--- config.mk ---
export PLATFORM = asap7
export DESIGN_NAME = event_timestamper
export DESIGN_NICKNAME = d
export VERILOG_FILES = /design/src/rtl/event_timestamper.sv
export SDC_FILE = /design/constraint.sdc
export NUM_CORES = 1
export LEC_CHECK = 0
export ABC_AREA = 1
export CORE_UTILIZATION = 56
export CORNER = TC
export CTS_CLUSTER_DIAMETER = 25
export DETAILED_ROUTE_END_ITERATION = 10
export DONT_BUFFER_PORTS = 1
export PLACE_DENSITY = 0.83
export SYNTH_ARGS = -nofsm -noshare
export SYNTH_HDL_FRONTEND = slang
export SYNTH_SLANG_ARGS = --single-unit
--- constraint.sdc ---
# times in ps, capacitances in fF
create_clock -name aclk -period 409 [get_ports aclk]
set_clock_uncertainty 20 [all_clocks]
set_input_delay 61.35 -clock aclk [delete_from_list [all_inputs] [get_ports aclk]]
set_output_delay 61.35 -clock aclk [all_outputs]
set_load 10 [all_outputs]
--- src/rtl/event_timestamper.sv ---
`default_nettype none
// ============================================================================
// Module      : event_timestamper
// Description : Edge detector on a debounced level input. Each captured edge
//               is tagged with a free-running timestamp and queued in a small
//               FIFO behind an AXI-Stream style valid/ready handshake. Events
//               arriving while the FIFO is full are dropped and counted in a
//               saturating 16-bit overflow counter.
//               Optional macro EVENT_TIMESTAMPER_FALLING_EDGE_EN additionally
//               captures falling edges (polarity bit 0).
// Revision    : 1.0 - initial release
// ============================================================================
module event_timestamper #(
    parameter int TW    = 32,
    parameter int DEPTH = 8
) (
    input  logic          aclk,
    input  logic          areset,
    input  logic          din,
    input  logic          en,
    output logic [TW:0]   m_tdata,
    output logic          m_tvalid,
    input  logic          m_tready,
    input  logic          clr_ovf,
    output logic [15:0]   ovf_cnt
);

    localparam int            AW        = (DEPTH > 1) ? $clog2(DEPTH) : 1;
    localparam logic [15:0]   C_OVF_MAX = 16'hFFFF;
    localparam logic [TW-1:0] C_TS_ONE  = TW'(1);
    localparam logic [AW:0]   C_PTR_ONE = (AW + 1)'(1);

    // Registered state
    logic              r_din_q;
    logic              r_prime;
    logic [TW-1:0]     r_ts;
    logic [AW:0]       r_wr_ptr;
    logic [AW:0]       r_rd_ptr;
    logic [TW:0]       r_mem [DEPTH];
    logic [15:0]       r_ovf_cnt;

    // Combinational decode
    logic              w_rise;
    logic              w_fall;
    logic              w_edge;
    logic              w_empty;
    logic              w_full;
    logic              w_pop;
    logic              w_push;
    logic              w_drop;

    // The prime flag blocks an edge against the reset value of din_q, so a
    // level that is already high at reset release is not mistaken for a rise.
    assign w_rise = din & ~r_din_q & r_prime;
`ifdef EVENT_TIMESTAMPER_FALLING_EDGE_EN
    assign w_fall = ~din & r_din_q & r_prime;
`else
    assign w_fall = 1'b0;
`endif
    assign w_edge = en & (w_rise | w_fall);

    // Pointers carry one extra wrap bit: equal pointers mean empty, equal
    // index with differing wrap bits means full.
    assign w_empty = (r_wr_ptr == r_rd_ptr);
    assign w_full  = (r_wr_ptr[AW] != r_rd_ptr[AW]) &&
                     (r_wr_ptr[AW-1:0] == r_rd_ptr[AW-1:0]);

    // A pop in the same cycle frees the slot, so a full FIFO still accepts.
    assign w_pop  = ~w_empty & m_tready;
    assign w_push = w_edge & (~w_full | w_pop);
    assign w_drop = w_edge & w_full & ~w_pop;

    // Head is presented straight from storage; zero when nothing is queued.
    assign m_tvalid = ~w_empty;
    assign m_tdata  = w_empty ? '0 : r_mem[r_rd_ptr[AW-1:0]];
    assign ovf_cnt  = r_ovf_cnt;

    // Input history and prime flag track din regardless of the enable.
    always_ff @(posedge aclk or posedge areset) begin
        if (areset) begin
            r_din_q <= 1'b0;
            r_prime <= 1'b0;
        end else begin
            r_din_q <= din;
            r_prime <= 1'b1;
        end
    end

    // Timestamp counter: counts while enabled, wraps naturally.
    always_ff @(posedge aclk or posedge areset) begin
        if (areset) begin
            r_ts <= '0;
        end else if (en) begin
            r_ts <= r_ts + C_TS_ONE;
        end
    end

    // FIFO pointer update.
    always_ff @(posedge aclk or posedge areset) begin
        if (areset) begin
            r_wr_ptr <= '0;
            r_rd_ptr <= '0;
        end else begin
            if (w_push) begin
                r_wr_ptr <= r_wr_ptr + C_PTR_ONE;
            end
            if (w_pop) begin
                r_rd_ptr <= r_rd_ptr + C_PTR_ONE;
            end
        end
    end

    // FIFO storage write; contents are only observable through valid pointers.
    always_ff @(posedge aclk) begin
        if (w_push) begin
            r_mem[r_wr_ptr[AW-1:0]] <= {w_rise, r_ts};
        end
    end

    // Saturating drop counter; a drop coinciding with clear counts as one.
    always_ff @(posedge aclk or posedge areset) begin
        if (areset) begin
            r_ovf_cnt <= 16'd0;
        end else if (clr_ovf) begin
            r_ovf_cnt <= w_drop ? 16'd1 : 16'd0;
        end else if (w_drop && (r_ovf_cnt != C_OVF_MAX)) begin
            r_ovf_cnt <= r_ovf_cnt + 16'd1;
        end
    end

endmodule
`default_nettype wire

# After elaboration in Yosys (flattened, before gate mapping)
# Memories as Yosys holds them, arrays and structs flattened.
# Index checks and enable logic that the tools add are counted.
# op_classes
n_bitwise	12
mul	0
add_sub_neg	4
n_mux	6
n_reduce_logical	3
div	0
shift	0
magnitude_cmp	0
n_eq_ne	4
# op_table
cell	count
two-way mux 33 bit	1
adder 32 x 1 -> 32 bit (second input constant)	1
two-way mux 16 bit	2
adder 16 x 1 -> 16 bit (second input constant)	1
inequality test 16 bit (second input constant)	1
adder 4 x 1 -> 4 bit (second input constant)	2
bitwise AND 1 bit	7
== test 4 bit	1
NOT 1 bit	4
== test 3 bit	1
two-way mux 1 bit	3
logical AND 1 bit	2
nonzero test 2 bit	1
inequality test 1 bit	1
bitwise OR 1 bit	1
# word_totals
register_bits	58
mem_count	1
rom_bits	0
word_cells	36
latchBits	0
mem_bits_rw	264
output_inout_bits	50
input_bits	6
# memory_table
name	depth	width	rd	rd_clocked_by_memory_dff	write_ports	line_no	text
r_mem	8	33	1	0	1	39	logic [TW:0] r_mem [DEPTH];

# Logic depth before layout (Yosys ltp)
# Gate-level depths: netlist (run 1).
# depth
ltp_word	9
mapped_depth	10
ltp_nobuf	8

# Worst setup path after synthesis (run 1)
# No wires, ideal clock.
# synth_timing
path_kind	flip-flop to output port
from	register r_wr_ptr[0]
to	output m_tdata[10]
path_buffers	2
required_ps	327.6
slack_ps	41.0
t_arrival_ps	286.7
stages_incl_launch_ff	7
path_cell_list	DFFASRHQNx1 -> BUFx6f -> XNOR2x1 -> NAND3x1 -> NOR2x1 -> BUFx2 -> AOI21x1
# synth_between
elab_chain_cells	2
# synth_rtl
element	line_no	text
start: declaration	37	logic [AW:0] r_wr_ptr;
start signal: assignment	105	r_wr_ptr <= r_wr_ptr + C_PTR_ONE;
== test 4 bit	64	assign w_empty = (r_wr_ptr == r_rd_ptr);
two-way mux 33 bit	75	assign m_tdata = w_empty ? '0 : r_mem[r_rd_ptr[AW-1:0]];
end: declaration	21	output logic [TW:0] m_tdata,
# No other way between the ends.

# Final worst setup path (run 1)
# layout_timing
from	register r_rd_ptr[0]
to	output m_tdata[28]
# layout_between
elab_chain_cells	2
word_cells_on_any_way	3
classes_between	eq/ne: 1; mux: 1; memory: 1
# layout_rtl
element	line_no	text
start: declaration	38	logic [AW:0] r_rd_ptr;
start signal: assignment	108	r_rd_ptr <= r_rd_ptr + C_PTR_ONE;
memory read (8 x 33 bit) or == test 4 bit (tied branches)	-	
two-way mux 33 bit (*)	75	
# Every way passes the cells marked *; elsewhere a longest branch is shown, timed or not.

==> results of run 1 <==
[timing repair]
| action | in CTS | in global routing |
|---|---|---|
| pin swaps | 2 | 20 |
| setup buffers | 5 | 8 |
| gates resized for setup | 27 | 31 |
| endpoints found under the hold margin | 102 | 0 |
| hold buffers | 19 | 0 |
| gates cloned | 1 | 9 |
| setup endpoints to repair | 34 | 40 |
[worst paths after layout]
kind	start	to	depth (start not counted)
min	areset	ovf_cnt[2]	5
min in group aclk	m_tready	r_rd_ptr[2]	4
max	r_rd_ptr[0]	m_tdata[28]	7
max in group asynchronous	areset	r_ts[14]	6
min reg2reg	r_mem[7][32]	r_mem[7][32]	1
max reg2reg	r_rd_ptr[1]	r_mem[5][17]	9
[Yosys cell counts, drive strengths merged]
| master | n |
|---|---|
| AOI22 | 1 |
| DFFHQN | 264 |
| XOR2 | 39 |
| NAND2 | 192 |
| DFFASRHQN | 58 |
| TIEHI | 1 |
| OR2 | 1 |
| AOI21 | 46 |
| BUF | 136 |
| AO21 | 535 |
| AND2 | 16 |
| AND4 | 3 |
| OAI21 | 16 |
| NOR3 | 10 |
| INV | 80 |
| AND3 | 27 |
| NAND3 | 76 |
| NOR2 | 184 |
| OR3 | 5 |
| OA21 | 68 |
| XNOR2 | 5 |
[sequential cells by signal, summed over array words and instances, names as in the netlist]
signal    count
ovf_cnt      16
r_din_q       1
r_mem       264
r_prime       1
r_rd_ptr      4
r_ts         32
r_wr_ptr      4
[per-stage QoR]
stage | utilization, % | hold WS (ps) | instance area (µm²) | setup WS (ps)
floorplan | - | 28.5 | 238 | 41.0
global placement | 57.8 | 29.8 | 240 | 32.2
detailed placement | 57.8 | 30.0 | 240 | 24.0
CTS | 61.0 | 1.87 | 253 | -42.4
global route | 61.7 | 0.0451 | 256 | -64.9
finish | 61.7 | 5.98 | 256 | -66.5
[routing by layer]
layer	part of all wire [%]	routed length [µm]	global-route usage [%]	up-vias
M7	0	0	0	-
M1	-	-	-	5991
M4	12	573	2.30	99
M5	2.0	96	1.78	2
M3	51	2380	22.8	1016
M6	0	0	0	0
M2	35	1640	25.4	8665
[power breakdown]
group	leakage, µW	switching, µW	total (µW)	internal [µW]
Combinational	0.128	1480	2770	1290
Sequential	0.0679	240	1760	1520
Clock	0.0131	337	778	442
Total	0.209	2060	5310	3250
[layout make-up]
class	count	area (µm²)
clock buffer	67	9.75
inverter	80	3.72
tap	150	4.37
timing repair buffer	120	16.1
multi-input combinational	1224	120
tie	59	2.58
clock inverter	4	0.292
sequential	322	99.0
fill	1917	159
[kinds of logic after synthesis]
family	Yosys count
AOI/OAI and AO/OA	666
xor gates and xnor gates	44
buffers and inverters	216
DFF	322
other	1
and+or+nand+nor	514
[worst register-to-register path: stages (launching register included)]
cell and delay (ps):
DFFASRHQNx1 63, BUFx3 26, XNOR2x1 25, NAND3x1 21, BUFx3 27, OAI21x1 43
NOR2x2 44, BUFx3 53, AO21x1 49, NAND2x1 12
==> impl_metrics.toml, run 1 <==
[setup_path]
cp-start-kind = "flop"
cp.required_ps = 328
slowest_stage = "DFFASRHQNx1"
path_buf_inv = 3
critPathMaxStageDelay_ps = 64
cp_top_family = "compound AO/OA/AOI/OAI gates"
worstPathArrival_ps = 394
end_kind = "output pin"
r2r_slack_ps = 11
crit_chain = "BUFx6f -> BUFx12f -> AO21x1 -> AO21x1 -> AO21x1 -> AOI21x1 -> BUFx6f"
crit_fanout = 66
worst-setup-path-type = "reg2out"
critPathMostFrequentCell = "AO21x1"

[sta]
max_freq_mhz = 2100
maxSlewViolCount = 0
max_slew.worst_pin.slew_ps = 185
finalHoldViolCount = 0
setup_slack_ps = -66.5
rsz0062_at_grt = "yes"
fin_crit_sh_pct = 116
slew_headroom_pct = 42.1
tns_ps = -1648
min_period_ps = 475
setup_violations = 34

[final_layout]
layout_common_cells = "535 x AO21x1, 264 x DFFHQNx1, 192 x NAND2x1, 178 x NOR2x1, 76 x NAND3x1"
mostFrequentLayoutCell = "AO21x1"
area_delta_synth_final_pct = 8.65
fin_nets = 1853
num_antenna_cells = 0
layoutNonFillerInstCount = 2026
final_layout_size_suffix_gt1_share_pct = 17.4

[placement]
placed_cells = 1915
place_hpwl_mm = 2.75
gp_congestion = 0.564
portBuffers = 0

[logic_synthesis]
ys_types = 30
ys_warn_count = 1
synth-adder-area-share_pct = 0
ys_seq_elements = 322
synth_xor_area_share_pct = 3.02
synth_compound_area_share_pct = 26.0
yosys.area_share.simple_pct = 21.9
synth_comb_area_leader = "compound AO/OA/AOI/OAI gates"
syn_inst = 1763
synth_area_leaders = "DFFHQNx1 33%, AO21x1 20%, DFFASRHQNx1 9.3%"
postSynthAreaPerCell_um2 = 0.133
yosysSeqAreaShare_pct = 42.1
synth.largest_area_cell = "DFFHQNx1"
synth_area_um2 = 235
synth_top_area_share_pct = 32.7

[die]
core_um2 = 414
die_h_um = 22.5
dieWidth_um = 22.5
initial_utilization_pct = 56.8
die_area_um2 = 506
pin_count = 56
rows = 75

[global_route]
gr-usage-all-layers_pct = 10.8
grt_pass1_wl_mm = 7.23
grt-ovfl-total = 0
grt_pass1_vias = 14400
grt_max_degree = 67

[power_and_ir_drop]
leakagePower_uw = 0.209
vdd_ir_drop_max_mv = 7.93
p_per_area_nw_per_um2 = 20800
power_uw = 5310

[detailed_routing]
drtIter0Drc = 268
routed_wl_mm = 4.68
drc_errors = 0
firstDrtPassIters = 4
route.vias.total = 15800
wl_per_cell_um = 2.31
viasPerCell = 7.79
detail-route-antenna-nets = 0

[cts]
htree_num_levels = 2
clock_latency_ps = 100
root_buffer = "BUFx4"
tritoncts = "done"
path_clk_slew_ps = 16
clockBufferDepth = 3
cts.sinks = 322
numCtsBuffers = 40

[run_status]
violations = "setup timing"
status = "finished with violations"

[run]
timing.max_cap.violations = 0

[min_path]
min_path_type = "in2async"
Power figures use the tool's default switching activity.
==> inputs of run 2 (changes only) <==
CORE_UTILIZATION = 25   (was 56)
PLACE_DENSITY = 0.5   (was 0.83)
==> run 2 against run 1 <==
Net effect:
- the flow still finishes with violations (setup timing)
- non-clock buffer count up 4
- setup slack better by 23 ps
- die area up 110%
==> impl_metrics.toml, run 2 (synthesized netlist as in run 1, its figures left out) <==
[sta]
max_freq_mhz = 2210
slew_headroom_pct = 41.8
rsz0062_at_grt = "yes"
fin_crit_sh_pct = 111
maxSlewViolCount = 0
max_slew.worst_pin.slew_ps = 186
setup_violations = 34
setup_slack_ps = -43.1
min_period_ps = 452
finalHoldViolCount = 0

[die]
core_um2 = 934
die_h_um = 32.7
die_area_um2 = 1070
rows = 113
initial_utilization_pct = 25.2
pin_count = 56
dieWidth_um = 32.7

[power_and_ir_drop]
p_switching_uw = 2110
intPower_uw = 3200
power_frac_seq_pct = 33.0
clock_power_share_pct = 14.2
p_per_area_nw_per_um2 = 20500
leakagePower_uw = 0.210
vdd_ir_drop_max_mv = 6.49
sw_frac_of_total_pct = 39.7
p_comb_share_pct = 52.8

[global_route]
grt_pass1_vias = 14100
gr-usage-all-layers_pct = 6.01
grt_max_degree = 73
m4_usage_pct = 0.778
grt_pass1_wl_mm = 8.19
use_m3_pct = 12.3
grtUsagem2_pct = 14.9
busiest_layer = "M2"
grt-ovfl-total = 0

[run_status]
violations = "setup timing"
status = "finished with violations"

[final_layout]
mostFrequentLayoutCell = "AO21x1"
final_core_util_pct = 27.7
layout_common_cells = "534 x AO21x1, 264 x DFFHQNx1, 192 x NAND2x1, 178 x NOR2x1, 76 x NAND3x1"
n_fill_cell = 4056
seq_area_um2 = 99.0
area_delta_synth_final_pct = 9.90
fin_area_um2 = 259
num_antenna_cells = 0
largest_register_ff_count = 264
multiInputGateArea_um2 = 120
final_layout_size_suffix_gt1_share_pct = 16.2
fin_nets = 1837

[detailed_routing]
drtIter0Drc = 293
drc_errors = 0
wl_per_cell_um = 2.58
firstDrtPassIters = 4
wl_m2_mm = 2.40
route.m4.wl_um = 293
dr_wl_m3_mm = 2.67
detail-route-antenna-nets = 0
viasPerCell = 7.23
route.vias.total = 15400
routed_wl_mm = 5.48

[cts]
tritoncts = "done"
root_buffer = "BUFx8"
path_clk_slew_ps = 19
clock_latency_ps = 92
htree_num_levels = 1
clockBufferDepth = 3
cts.sinks = 322
numCtsBuffers = 20

[min_path]
min_path_type = "in2reg"

[placement]
gp_congestion = 0.532
portBuffers = 0
place_hpwl_mm = 3.33
place_area_um2 = 245

[setup_path]
r2r_slack_ps = 16
end_kind = "output pin"
cp.required_ps = 328
worst-setup-path-type = "reg2out"
worstPathArrival_ps = 371
crit_fanout = 21
cp-start-kind = "flop"

[run]
timing.max_cap.violations = 0
==> run 2: repair_timing <==
action                                  in CTS  in global routing
gates cloned                                 4                  1
endpoints found under the hold margin       59                  0
hold buffers                                18                  0
resized for setup                           28                 18
endpoints found under the setup margin      34                 34
pin swaps                                    1                 13
setup buffers                                9                  2
==> run 2: path summary, 6_finish.rpt <==
kind	to	depth (start not counted)	start
min in group asynchronous	ovf_cnt[8]	5	areset
worst max register to register	r_mem[1][21]	10	r_rd_ptr[1]
worst max-delay path	m_tdata[6]	8	r_rd_ptr[0]
worst min-delay path	ovf_cnt[11]	4	clr_ovf
max in group asynchronous	r_ts[27]	5	areset
worst min register to register	r_mem[0][32]	1	r_mem[0][32]
==> run 2: power groups by stage <==
| stage | Sequential (µW) | Clock (µW) | Combinational, µW |
|---|---|---|---|
| 2_1_floorplan | 1750 | 0 | 2150 |
| 3_3_place_gp | 1790 | 0 | 2680 |
| 3_5_place_dp | 1790 | 0 | 2690 |
| 4_1_cts | 1750 | 764 | 2780 |
| 5_1_grt | 1770 | 790 | 2920 |
| 6_report | 1750 | 754 | 2800 |
==> run 2: metal layers <==
layer | vias to the layer above | share of wire (%)
M7 | - | 0
M6 | 0 | 0
M5 | 0 | 2.2
M4 | 85 | 5.3
M3 | 561 | 49
M2 | 8793 | 44
M1 | 5947 | -
==> run 2: through the flow <==
step	cells	hold slack [ps]	worst slack, ps	total power [µW]	TNS [ps]
floorplan	1821	28.5	41.0	3900	0
global placement	2058	30.5	29.8	4470	0
global route	2128	8.22	-57.5	5480	-1739
detailed placement	2058	30.0	29.2	4470	0
finish	2128	9.61	-43.1	5310	-1213
CTS	2125	5.29	-47.2	5300	-1436
==> run 2: critical path, stage by stage, from the launching register on <==
cell	delay (ps)
DFFASRHQNx1	59
BUFx6f	24
INVx3	25
BUFx6f	36
AO21x1	28
AO21x1	22
AO21x1	29
AOI21x1	17
BUFx6f	26
==> run 2: cell type report <==
cell class / count / area share [%]
clock inverter: 5 / 0.400
sequential: 322 / 38.3
tap: 283 / 3.19
tie: 59 / 0.998
multi-input combinational: 1224 / 46.4
timing repair buffer: 124 / 6.39
inverter: 80 / 1.42
clock buffer: 31 / 2.97
